[src/rtl/booth2_pkg.sv]
// Shared definitions for the radix-4 (Booth-2) multiplier family.
//   state_t     : control states of the sequential multiplier
//   digit_t     : recoded Booth digit selecting 0, +-A or +-2A
//   DEFAULT_WIDTH : default operand width
//   digit_count : number of radix-4 digits for a given operand width
package booth2_pkg;

  typedef enum logic [1:0] {
    IDLE,
    CALC,
    DONE
  } state_t;

  typedef enum logic [2:0] {
    ZERO,
    POS1,
    POS2,
    NEG1,
    NEG2
  } digit_t;

  localparam int DEFAULT_WIDTH = 8;

  // Each radix-4 digit consumes two multiplier bits.
  function automatic int digit_count(input int width);
    return width / 2;
  endfunction

endpackage

[src/rtl/booth2_encoder.sv]
// Booth-2 recoder and partial-product generator (combinational).
// Ports:
//   triplet : {b[2i+1], b[2i], b[2i-1]} for the digit being recoded
//   mcand   : multiplicand A, two's complement, WIDTH bits
//   digit   : recoded digit (ZERO, POS1, POS2, NEG1, NEG2)
//   pp      : signed partial product, WIDTH+2 bits
module booth2_encoder
  import booth2_pkg::*;
#(
  parameter int WIDTH = DEFAULT_WIDTH
) (
  input  logic [2:0]       triplet,
  input  logic [WIDTH-1:0] mcand,
  output digit_t           digit,
  output logic [WIDTH+1:0] pp
);

  logic [WIDTH+1:0] single;
  logic [WIDTH+1:0] double;

  // Two guard bits let 2A and -2A of the most negative multiplicand be
  // represented exactly before the negation.
  always_comb begin
    single = {{2{mcand[WIDTH-1]}}, mcand};
    double = {single[WIDTH:0], 1'b0};
    digit  = ZERO;
    pp     = '0;

    case (triplet)
      3'b001, 3'b010: digit = POS1;
      3'b011:         digit = POS2;
      3'b100:         digit = NEG2;
      3'b101, 3'b110: digit = NEG1;
      default:        digit = ZERO;
    endcase

    case (digit)
      POS1:    pp = single;
      POS2:    pp = double;
      NEG1:    pp = (~single) + (WIDTH+2)'(1);
      NEG2:    pp = (~double) + (WIDTH+2)'(1);
      default: pp = '0;
    endcase
  end

endmodule

[src/rtl/booth2_seq_mult.sv]
// Iterative signed radix-4 (Booth-2) multiplier, one partial product per clock.
// Ports:
//   clk, rst_n          : rising-edge clock, asynchronous active-low reset
//   in_valid / in_ready : operand handshake (in_ready high only in IDLE)
//   a, b                : multiplicand and multiplier, two's complement
//   out_valid/out_ready : result handshake (out_valid high in DONE)
//   product             : signed 2*WIDTH-bit result, held until the next load
//   busy                : high while an operation is in CALC or DONE
module booth2_seq_mult
  import booth2_pkg::*;
#(
  parameter int WIDTH = DEFAULT_WIDTH
) (
  input  logic               clk,
  input  logic               rst_n,
  input  logic               in_valid,
  output logic               in_ready,
  input  logic [WIDTH-1:0]   a,
  input  logic [WIDTH-1:0]   b,
  output logic               out_valid,
  input  logic               out_ready,
  output logic [2*WIDTH-1:0] product,
  output logic               busy
);

  localparam int NDIG = digit_count(WIDTH);
  localparam int CW = (NDIG > 1) ? $clog2(NDIG) : 1;
  localparam logic [CW-1:0] LAST = CW'(NDIG - 1);

  state_t             state;
  state_t             next_state;
  logic [WIDTH-1:0]   mcand;
  logic [WIDTH:0]     mplier;
  logic [2*WIDTH-1:0] acc;
  logic [CW-1:0]      cnt;
  digit_t             digit;
  logic [WIDTH+1:0]   pp;
  logic [2*WIDTH-1:0] pp_ext;
  logic [2*WIDTH-1:0] sum;
  logic               last_digit;

  // The multiplier register is shifted right two bits per digit, so the
  // current triplet always sits in its three low bits; bit 0 starts as b[-1].
  booth2_encoder #(
    .WIDTH(WIDTH)
  ) u_encoder (
    .triplet(mplier[2:0]),
    .mcand  (mcand),
    .digit  (digit),
    .pp     (pp)
  );

  assign pp_ext     = {{(WIDTH-2){pp[WIDTH+1]}}, pp};
  assign sum        = acc + (pp_ext << {cnt, 1'b0});
  assign last_digit = (cnt == LAST);

  always_ff @(posedge clk or negedge rst_n) begin
    if (!rst_n) begin
      state <= IDLE;
    end else begin
      state <= next_state;
    end
  end

  always_comb begin
    next_state = state;
    in_ready   = 1'b0;
    out_valid  = 1'b0;
    busy       = 1'b0;
    case (state)
      IDLE: begin
        in_ready = 1'b1;
        if (in_valid) next_state = CALC;
      end
      CALC: begin
        busy = 1'b1;
        if (last_digit) next_state = DONE;
      end
      DONE: begin
        busy      = 1'b1;
        out_valid = 1'b1;
        if (out_ready) next_state = IDLE;
      end
      default: next_state = IDLE;
    endcase
  end

  // Zero digits leave the accumulator untouched; the final sum is loaded into
  // product on the last digit and then held through DONE and IDLE.
  always_ff @(posedge clk or negedge rst_n) begin
    if (!rst_n) begin
      mcand   <= '0;
      mplier  <= '0;
      acc     <= '0;
      cnt     <= '0;
      product <= '0;
    end else begin
      case (state)
        IDLE: begin
          if (in_valid) begin
            mcand  <= a;
            mplier <= {b, 1'b0};
            acc    <= '0;
            cnt    <= '0;
          end
        end
        CALC: begin
          if (digit != ZERO) acc <= sum;
          mplier <= mplier >> 2;
          cnt    <= cnt + CW'(1);
          if (last_digit) product <= sum;
        end
        default: ;
      endcase
    end
  end

endmodule

[config.mk]
export PLATFORM = asap7
export DESIGN_NAME = booth2_seq_mult
export DESIGN_NICKNAME = d
export VERILOG_FILES = /design/src/rtl/booth2_pkg.sv /design/src/rtl/booth2_encoder.sv /design/src/rtl/booth2_seq_mult.sv
export SDC_FILE = /design/constraint.sdc
export NUM_CORES = 1
export LEC_CHECK = 0
export ABC_CLOCK_PERIOD_IN_PS = 410
export BUFFER_PORTS_ARGS = -buffer_cell BUFx4_ASAP7_75t_R
export CORE_MARGIN = 1.2
export CORE_UTILIZATION = 30
export CORNER = BC
export CTS_CLUSTER_SIZE = 14
export DETAILED_ROUTE_END_ITERATION = 10
export MAX_ROUTING_LAYER = M5
export SKIP_LAST_GASP = 1
export SYNTH_ARGS = -nofsm -noshare
export SYNTH_HDL_FRONTEND = slang
export SYNTH_SLANG_ARGS = --single-unit
export TNS_END_PERCENT = 20
[constraint.sdc]
# times in ps, capacitances in fF
create_clock -name clk -period 410 [get_ports clk]
set_input_delay 41 -clock clk [delete_from_list [all_inputs] [get_ports clk]]
set_output_delay 41 -clock clk [all_outputs]
set_load 2 [all_outputs]
==> impl.org, run 1 <==
** Global routing
- The via count of the first global-routing pass came to roughly 4600.
- GRT Total Usage :: 0.0732
- The first global-routing pass estimated approximately 2300 um of wire.
- Final global-route overflow total :: 0
- Largest net degree at the start of global routing :: 54

** Clocking
- # H-tree levels :: 2
- Cts bufs inserted :: 5
- Clk Latency, worst-skew pair :: about 47 ps
- Clock slew at reported path FFs :: between 20 and 30 ps
- Counting every sink on the clock net gives 53.
- Gates resized during post-CTS repair numbered 0.
- Clock tree from TritonCTS :: built
- CTS Buffer Depth :: 2
- The tree is rooted in a BUFx4.

** Critical path
- Count of cells along the worst register-to-register path :: 12
- At the worst endpoint, the arrival time is ~420 ps.
- STA classifies the critical path endpoint as a flop.
- Timing endpoint of the critical path :: acc[12]
- The most critical setup path has its startpoint at mplier[0].
- STA classifies the critical path startpoint as a flop.
- The critical path runs through a total of 12 cells.
- Together, buffers and inverters on the worst path number 1.
- On the worst path, the slowest cell contributes a delay of around 63 ps.
- Worst r2r src :: mplier[0]
- For flop-to-flop paths, the worst setup slack is 26 ps.
- Critical-path top delay cell :: DFFASRHQNx1
- Traced cell by cell, the critical path runs through BUFx3, NAND2x2, OR5x1, OA211x2, AND2x2, OA221x2, XOR2x2, AND2x2, AOI221x1, NAND2x1, AND5x1, OR4x2.
- Top Family by Delay on Critical Path :: simple AND/OR/NAND/NOR gates
- Worst-path fanout max :: 9
- Endpoint of the worst register-to-register path :: acc[12]
- Library cell appearing most often on the critical path :: AND2x2
- The critical path is of the reg2reg type.
- Required time worst endpoint :: approximately 440 ps

** Final layout
- In the final layout, the share of cells above drive strength 1 is 0.337.
- Utilization after layout :: 0.343
- Relative to the synthesized area, the layout overhead comes to 12.5%.
- Count of nets after finishing :: between 600 and 700
- The repair_antennas step left the layout with diodes totalling 0.

** Floorplan
- Core Area :: between 200 and 250 um^2
- The initial utilization of the core area, before any placement, comes to 0.305.
- For this design the top-level I/O count stands at 39.
- The die is 17.4 um tall.
- Number of placement rows :: 55
- Die Footprint :: 304 um^2
- Die width :: approximately 17 um

** Timing
- Final Worst Setup Slack :: between 20 and 30 ps
- The number of failing hold endpoints at the final stage is 2.
- Period minus WS final :: 384 ps
- Setup violations remaining at the end of the flow were counted as 0.
- Setup total negative slack on the finished layout was measured at 0 ps.
- Ratio of final minimum period to clock period :: 0.938
- Slew @ Worst Pin :: approximately 200 ps
- Measured against its own limit, the worst slew margin works out to 0.376.
- The clock arrives with approximately 4.3 ps of skew.
- Unrepaired setup endpoints after global routing :: false
- Derived from the worst setup path, the maximum achievable clock frequency is between 2 and 3 GHz.
- On the final layout, the worst hold slack is -2.67 ps.
- Fin. max-slew vios :: 0

** Routing
- After detailed routing, the number of remaining DRC violations is 0.
- The routed design has 1380 um of wire.
- Detailed routing inserted a total of between 4000 and 5000 vias.
- Initial DRC Count :: ~170
- Dividing the detail-routed wire length by the instance count gives around 2.0 um.
- Number of vias per cell after detailed routing :: roughly 7.0
- Post-route antenna net violation count :: 0
- Number of iterations in the first detailed-routing pass :: 3

** Logic synthesis
- Top-count cell post-synth :: DFFASRHQNx1
- Synthesized area :: about 68 um^2
- Count of cell types in the netlist :: between 40 and 50
- Flip-flop and latch count after synthesis :: 53
- Ranked by instance count, the synthesized netlist is headed by DFFASRHQNx1 (53), INVx1 (47), NAND2x1 (41).
- Most used DFF post-synth :: DFFASRHQNx1
- Average footprint of a synthesized cell :: about 0.13 um^2
- For this run, the register share of the synthesized area comes to 0.296.
- The synthesized design spends more area on one cell type than any other, namely DFFASRHQNx1.
- Portion of synthesized cell area occupied by the leading cell type :: 0.296
- Synthesis produced about 510 cells.
- Of all flip-flops after synthesis, the portion carrying an async set or reset was 1.00.
- For this run, the number of Yosys warnings is 1.
- Synth area leaders :: DFFASRHQNx1 (30%), NAND2x1 (5.3%), XNOR2x2 (5.0%)

** Placement
- Final weighted congestion of routability-driven global placement :: roughly 0.58
- Summed over all nets, the half-perimeter wirelength after detailed placement is 1060 um.
- During placement, the flow inserted port buffers numbering 38.
- Before CTS, the worst setup slack after placement is approximately 34 ps.

** Hold path
- Type of the most critical hold path :: in2async

** Run
- Number of max-cap violations :: 0

** Run status
- The final reports fail on hold timing.
- Outcome :: complete, but fails checks
==> placed cells by master, fill, tap and decap left out, types with 10 or more instances in the layout <==
| cell type | count |
|---|---|
| OR4x1 | 11 |
| NOR2x1 | 25 |
| AOI21x1 | 15 |
| OA21x2 | 19 |
| AND3x1 | 21 |
| XOR2x2 | 10 |
| DFFASRHQNx1 | 53 |
| BUFx3 | 13 |
| OAI21x1 | 12 |
| XNOR2x2 | 21 |
| NAND2x1 | 41 |
| OR2x2 | 14 |
| AO21x1 | 38 |
| TIEHIx1 | 53 |
| BUFx4 | 43 |
| AND2x2 | 26 |
| INVx1 | 47 |
| OA211x2 | 21 |
| OR3x1 | 19 |
==> registers in the layout, indices dropped and copies added (netlist names) <==
register and cells:
state 2, mplier 9, acc 16, product 16, mcand 8, cnt 2
==> logic make-up (layout without fill, tap and decap cells) <==
kind of cell               after synthesis  in the layout  share of synthesized area
adders and majority gates                7              7                     0.0157
and+or+nand+nor                        177            177                      0.247
AOI/OAI and AO/OA                      157            157                      0.287
other                                    1             53                   0.000645
DFF                                     53             53                      0.296
xor gates and xnor gates                33             33                     0.0785
buffers and inverters                   83            108                     0.0755
==> routing by layer <==
layer | vias to the layer above | global-route usage | routed length [um]
M1 | 1899 | - | -
M2 | 2753 | 0.134 | 584
M3 | 207 | 0.117 | 698
M4 | 30 | 0.0108 | 74
M5 | 0 | 0.0112 | 26
M6 | 0 | - | 0
M7 | - | - | 0
==> metrics by stage <==
stage,cell area [um^2],hold WS [ps],cells
after floorplan,70.1,24.1,563
after global placement,75.3,38.4,689
after detailed placement,75.3,39.0,689
after CTS,76.3,8.92,698
after global routing,76.3,5.79,698
final,76.3,-2.67,698
==> repair_timing <==
item,4_1_cts,5_1_grt
hold buffers,1,0
endpoints found under the hold margin,1,0
setup buffers,0,0
==> cell type report <==
cell class	count	area (um^2)
Fill cell	1096	146
Multi-Input combinational cell	374	42.5
Sequential cell	53	20.1
Timing Repair Buffer	52	5.09
Tap cell	110	3.21
Tie cell	53	2.32
Inverter	48	2.11
Clock buffer	6	0.744
Clock inverter	2	0.190
==> worst min path at each step <==
stage,endpoint,startpoint,cells past startpoint
final,mcand[6],rst_n,1
after global routing,mcand[5],a[5],2
after CTS,mcand[1],a[1],2
after detailed placement,mplier[3],mplier[3],1
after global placement,mplier[4],mplier[4],1
after floorplan,acc[0],rst_n,0
==> worst reg2reg max path, delay by kind of cell, from the launching register on <==
kind,cells,stage delay (ps)
and+or+nand+nor,7,154
AOI/OAI and AO/OA,3,93
DFF,1,63
xor gates and xnor gates,1,33
buffers and inverters,1,28
Power of run 1 is left out: the tool's default activity adds up to more than one toggle a clock period on the data nets, which glitch-free logic cannot reach.
==> run 2: changes to the inputs <==
Settings changed: ABC_AREA set to 1.
==> run 2 against run 1 <==
Compared with the run above:
- the run still ends with hold timing unresolved
- via count increased by 3.3%
- critical path type unchanged
- clock skew about the same
- sequential share of layout area decreased by 2.3 points
- synthesized area increased by 10%
- setup slack improved by 14 ps
- non-clock buffer count decreased by 6
- core utilization increased by 0.26 points
- highest routed layer unchanged
==> impl.org, run 2 <==
** Run status
- Outcome :: complete, but fails checks
- Violations in the final reports :: hold timing

** Critical path
- Critical Path Start Type :: flop
- Critical path capture point type :: flop
- Critical-path top delay cell :: DFFASRHQNx1
- Worst-path fanout max :: 7
- Traced cell by cell, the critical path runs through NOR2x1, NAND2x1, AOI21x1, NOR2x1, NAND2x1, NAND2x1, FAx1, FAx1, INVx1, NAND3x1, OAI21x1, AOI21x1, XOR2x2, NOR2x1, AO21x1.
- Required time worst endpoint :: 444 ps
- Crit path arrival time :: between 400 and 500 ps
- The setup path with the least slack is of type reg2reg.
- Stage delay of the slowest cell on the critical path :: approximately 65 ps
- Worst Path Buf+Inv :: 1
- Top Family by Delay on Critical Path :: simple AND/OR/NAND/NOR gates

** Final layout
- The largest registers in the layout are acc (16), product (16), mplier (9).
- Commonest cells after routing, fill and taps aside :: INVx1 (97), OAI21x1 (85), AOI21x1 (71), NAND2x1 (68), NOR2x1 (66)
- The area growth from synthesis to layout is 11.8%.
- The finished cells cover about 84 um^2.
- The repair_antennas step left the layout with diodes totalling 0.
- For this run, the share of the core covered by cells in the final layout is 0.346.
- The library cell used most frequently in the layout, excluding fill and tap cells, is INVx1.
- Of the cells placed in the final design, the portion with a size suffix greater than 1 is 0.169.
- Count of nets after finishing :: just over 700

** Clocking
- For this design, the CTS-stage hold fixing added 0 buffers.
- Once the clock tree was built, the resizer swapped 0 gates to a different size.
- CTS Buffer Depth :: 2
- Clk Latency, worst-skew pair :: roughly 47 ps
- Counting every sink on the clock net gives 53.
- Once the clock tree was built, the setup fixing pass inserted 0 buffers.
- TritonCTS created 5 clock buffers.
- In this run the number of H-tree levels came out at 2.
- In this run the clock root is driven by a BUFx4.
- TritonCTS built the clock tree.
- After clock tree synthesis, the clock-pin slew on the worst setup and hold paths is around 24 ps.

** Routing
- Using the TritonRoute via totals, the vias-per-cell ratio works out to 6.27.
- For this block, the routed nets add up to about 1400 um of wire.
- The first detailed-routing pass took 3 iterations.
- In this run, the number of DRC markers left after iteration 0 of detailed routing was 81.
- After detailed routing, the number of remaining DRC violations is 0.
- Total via count after detailed routing :: 5051
- Post-route antenna net violation count :: 0
- After detailed routing, the average wire length per cell comes to around 1.7 um.

** Floorplan
- For this design the top-level I/O count stands at 39.
- Number of placement rows :: 57
- The die covers 331 um^2.
- Core Area :: 242 um^2
- Starting density of the core :: 0.309
- Die width :: roughly 18 um
- The die is 18.2 um tall.

** Logic synthesis
- The share of synthesized area in the top cell type comes to 0.269.
- Count of cell types in the netlist :: 35
- Of all cell types, the one taking the most synthesized area is DFFASRHQNx1.
- For this run, the number of Yosys warnings is 1.
- Share of synthesized area occupied by flip-flops and latches :: 0.269
- A synthesized cell averages around 0.12 um^2.
- The commonest cells after synthesis are INVx1 (97), OAI21x1 (85), AOI21x1 (71).
- In the synthesized netlist, the number of instances is ~610.
- Most used DFF post-synth :: DFFASRHQNx1
- INVx1 is the most common cell in the netlist.
- Summing every instance area after synthesis gives 74.8 um^2.
- Share of flip-flops with an asynchronous set or reset :: 1.00
- Flip-flop and latch count after synthesis :: 53
- Yosys attributes the largest share of cell area to DFFASRHQNx1 (27%), OAI21x1 (13%), AOI21x1 (11%).

** Timing
- Period minus WS final :: 370 ps
- In the final timing run, aggregate negative setup slack is 0 ps.
- Setup repair after global routing left no endpoint under its margin.
- Across the routed clock network, the largest skew measured is between 4 and 5 ps.
- Dividing the final minimum period by the clock period gives 0.903.
- The number of pins with negative max-slew slack in the final report is 0.
- Across all setup checks in the final design, the least slack found is 39.6 ps.
- Final Setup Violations :: 0
- Max Fclk :: 2.70 GHz
- Hold timing on the final database bottoms out at a slack of -0.372 ps.
- Slew @ Worst Pin :: 168 ps
- The number of failing hold endpoints at the final stage was 3.
- Max-Slew Margin vs Limit :: 0.476

** Run
- Number of max-cap violations :: 0

** Global routing
- GRT Total Usage :: 0.0702
- Final global-route overflow total :: 0
- The first global-routing pass estimated about 2300 um of wire.
- Number of global-route vias before repair :: about 4700
- Largest net degree at the start of global routing :: between 50 and 60

** Placement
- Cell Area, Placed :: 82.7 um^2
- PortBufs :: 38
- Routability-driven placement finished with a final weighted congestion of 0.626.
- OpenSTA, run right after detailed placement, puts the worst setup slack at around 42 ps.
- After legalization and detailed placement, the total HPWL measured between 1000 and 1500 um.

** Hold path
- Type of the most critical hold path :: in2async
run 2: worst reg2reg max path: stages, from the launching register on:
cell and delay [ps]:
DFFASRHQNx1 65, NOR2x1 37, NAND2x1 23, AOI21x1 12, NOR2x1 13, NAND2x1 12
NAND2x1 14, FAx1 28, FAx1 24, INVx1 14, NAND3x1 24, OAI21x1 23
AOI21x1 21, XOR2x2 28, NOR2x1 8, AO21x1 13
run 2: path summary, 6_finish.rpt:
check | startpoint | to | slack (ps) | cells after the start
hold / removal | rst_n | mcand[6] | -0.4 | 1
setup / recovery | mplier[0] | product[7] | 40 | 15
setup reg to reg | mplier[0] | product[7] | 40 | 15
hold reg to reg | mplier[6] | mplier[6] | 39 | 1
max in group asynchronous | rst_n | mplier[3] | 356 | 1
min in group clk | a[5] | mcand[5] | 10 | 2
run 2: per-stage QoR:
| step | instances | hold WS, ps |
|---|---|---|
| 6_report | 805 | -0.372 |
| 3_5_place_dp | 797 | 39.1 |
| 5_1_grt | 805 | 1.11 |
| 4_1_cts | 805 | 2.40 |
| 2_1_floorplan | 663 | 24.1 |
| 3_3_place_gp | 797 | 38.4 |
run 2: cell families (layout without fill, tap and decap cells):
logic type	after synthesis	after routing	synth area share
DFF	53	53	0.269
AOI/OAI and AO/OA	204	204	0.311
and+or+nand+nor	199	199	0.273
xor gates and xnor gates	22	22	0.0475
adders and majority gates	2	2	0.00546
buffers and inverters	130	158	0.0937
other	1	53	0.000585
run 2: final cells by class:
type	count	area, um^2
Clock buffer	6	0.744
Clock inverter	2	0.190
Fill cell	1195	158
Inverter	104	4.75
Multi-Input combinational cell	427	47.7
Sequential cell	53	20.1
Tap cell	114	3.32
Tie cell	53	2.32
Timing Repair Buffer	46	4.58
run 2: per-layer routing:
metal  vias to the layer above  track usage  wire, um
M1                        2066            -         -
M2                        2826        0.135       625
M3                         137        0.106       683
M4                          22       0.0144        72
M5                           0      0.00654        14
M6                           0            -         0
M7                           -            -         0
Power of run 2 is left out for the same reason.
==> run 3: changes to the inputs <==
Settings changed: CORE_MARGIN 1.2 to 1.
==> run 3 against run 2 <==
Compared with the run above:
- non-clock buffer count increased by 1
- the flow still finishes with violations (hold timing)
- sequential share of layout area about the same
- clock skew decreased by 1.0 ps
- critical endpoint unchanged
- first-iteration DRC count decreased by 28%
==> impl.org, run 3 (same netlist as run 2, synthesis figures left out) <==
** Global routing
- Entering global routing, the biggest net connects 54 pins.
- Wire length of the first global-routing pass :: approximately 2300 um
- The via count of the first global-routing pass came to ~4700.
- GRT Total Usage :: 0.0727
- Summed over all layers, the global routing overflow is 0.

** Timing
- Unrepaired setup endpoints after global routing :: false
- Final hold analysis gives a worst-case slack of -4.12 ps.
- Max Fclk :: roughly 2.7 GHz
- The number of failing hold endpoints at the final stage is 3.
- Max-Slew Margin vs Limit :: 0.457
- Aggregate negative setup slack :: 0 ps
- Slew @ Worst Pin :: between 150 and 200 ps
- For the finished layout, the period the worst path requires is between 300 and 400 ps.
- The number of pins with negative max-slew slack in the final report came to 0.
- Clock skew after layout :: between 3 and 4 ps
- Setup violations remaining at the end of the flow were counted as 0.
- Of the available clock period, the critical path in the final layout requires 0.904.

** Critical path
- STA puts the critical path data required time at around 440 ps.
- Critical Path Start Type :: flop
- Reg2Reg Setup Slack :: 39 ps
- Crit path arrival time :: slightly above 400 ps
- Type of the setup path with the least slack :: reg2reg
- In this run the critical register-to-register path is captured at product[7].
- Along the worst path, the maximum fanout reaches 7.
- Measured in cells, the most critical reg-to-reg path has a length of 15.
- Worst r2r src :: mplier[0]
- Critical path capture point type :: flop

** Routing
- In the routed layout, each cell is associated on average with a via count of 6.20.
- Dividing the detail-routed wire length by the instance count gives approximately 1.7 um.
- Remaining DRCs :: 0
- Once detail routing completed, the nets flagged for antenna violations numbered 0.
- The routed layout has 5005 vias.
- The first detailed-routing pass ran for 4 iterations.
- Initial DRC Count :: just under 60
- Final WL :: 1380 um

** Hold path
- Type of the most critical hold path :: in2async

** Floorplan
- The die covers 317 um^2.
- For this configuration, the core starts out at a cell density of 0.304.
- Die height :: between 15 and 20 um
- In this run the core area contains between 50 and 60 standard-cell rows.
- Number of I/O pins :: 39
- Core Area :: 246 um^2
- Die width :: around 18 um

** Clocking
- Cts bufs inserted :: 5
- # H-tree levels :: 2
- Clock tree from TritonCTS :: built
- Post-cts gate resize count :: 0
- Clock slew at reported path FFs :: about 22 ps
- The clock reaches the later pin of the worst-skew pair after around 46 ps.
- CTS Sinks :: 53
- Root buffer cell :: BUFx4
- Hold repair after CTS inserted 0 buffers.
- Once the clock tree was built, the setup fixing pass inserted 0 buffers.
- The longest clock path from root to sink contains 2 buffers.

** Placement
- During placement, the flow inserted port buffers numbering 38.
- Half-perimeter wire length of the detailed placement result :: around 1200 um
- Final weighted congestion of routability-driven global placement :: roughly 0.6

** Final layout
- Count of fill cells added during filler insertion :: around 1200
- The largest registers in the layout are acc (16), product (16), mplier (9).
- Antenna cell count :: 0
- After the last flow step, the layout net total stands at roughly 700.
- Commonest cells after routing, fill and taps aside :: INVx1 (97), OAI21x1 (85), AOI21x1 (71), NAND2x1 (68), NOR2x1 (66)
- The multi-input combinational cells in the finished layout cover a total of between 40 and 50 um^2.
- The library cell used most frequently in the layout, excluding fill and tap cells, is INVx1.
- From synthesis to final layout, the design area changed by 11.8%.
- The sequential cells in the finished layout cover a total of between 20 and 25 um^2.
- Of the cells placed in the final design, the portion with a size suffix greater than 1 is 0.169.

** Run
- Across the run, the number of max-cap violations was 0.

** Run status
- Outcome :: complete, but fails checks
- The final reports fail on hold timing.
==> run 3: changes by cell type in the layout (fill, tap and decap cells not counted) <==
cell | previous run | this run
BUFx12 | 1 | 0
BUFx3 | 8 | 9
BUFx8 | 0 | 1
INVx5 | 1 | 0
==> run 3: through the flow <==
| stage | hold slack, ps | instance area (um^2) | worst slack [ps] | utilization | std cells |
|---|---|---|---|---|---|
| floorplan | 24.1 | 77.1 | 72.3 | - | 663 |
| global route | 2.79 | 83.7 | 22.5 | 0.340 | 807 |
| global placement | 38.4 | 82.9 | 46.2 | 0.337 | 800 |
| detailed placement | 38.7 | 82.9 | 41.5 | 0.337 | 800 |
| CTS | 9.02 | 83.7 | 38.3 | 0.340 | 807 |
| finish | -4.12 | 83.7 | 39.3 | 0.340 | 807 |
==> run 3: worst max-delay path by stage <==
stage	startpoint	end	depth (start not counted)
after global routing	mplier[0]	product[7]	15
after CTS	mplier[0]	product[7]	15
after global placement	mplier[0]	product[7]	15
after detailed placement	mplier[0]	product[7]	15
final	mplier[0]	product[7]	15
after floorplan	mplier[0]	product[7]	16
==> run 3: area by class of cell <==
| cell class | instances | share of cell area |
|---|---|---|
| Multi-Input combinational cell | 427 | 0.570 |
| Tie cell | 53 | 0.0277 |
| Sequential cell | 53 | 0.240 |
| Tap cell | 116 | 0.0404 |
| Timing Repair Buffer | 47 | 0.0558 |
| Clock inverter | 1 | 0.00105 |
| Inverter | 104 | 0.0568 |
| Clock buffer | 6 | 0.00819 |
==> run 3: worst max-delay path, stage by stage, from the launching register on <==
cell,delay (ps)
DFFASRHQNx1,65
NOR2x1,37
NAND2x1,23
AOI21x1,12
NOR2x1,13
NAND2x1,12
NAND2x1,14
FAx1,28
FAx1,24
INVx1,14
NAND3x1,24
OAI21x1,22
AOI21x1,20
XOR2x2,28
NOR2x1,8
AO21x1,13
==> run 3: layer usage <==
layer	vias to the layer above	GRT usage	routed length, um
M3	149	0.108	681
M6	0	-	0
M7	-	-	0
M2	2774	0.144	630
M5	0	0.00644	11
M1	2065	-	-
M4	17	0.0134	61
Power of run 3 is left out for the same reason.
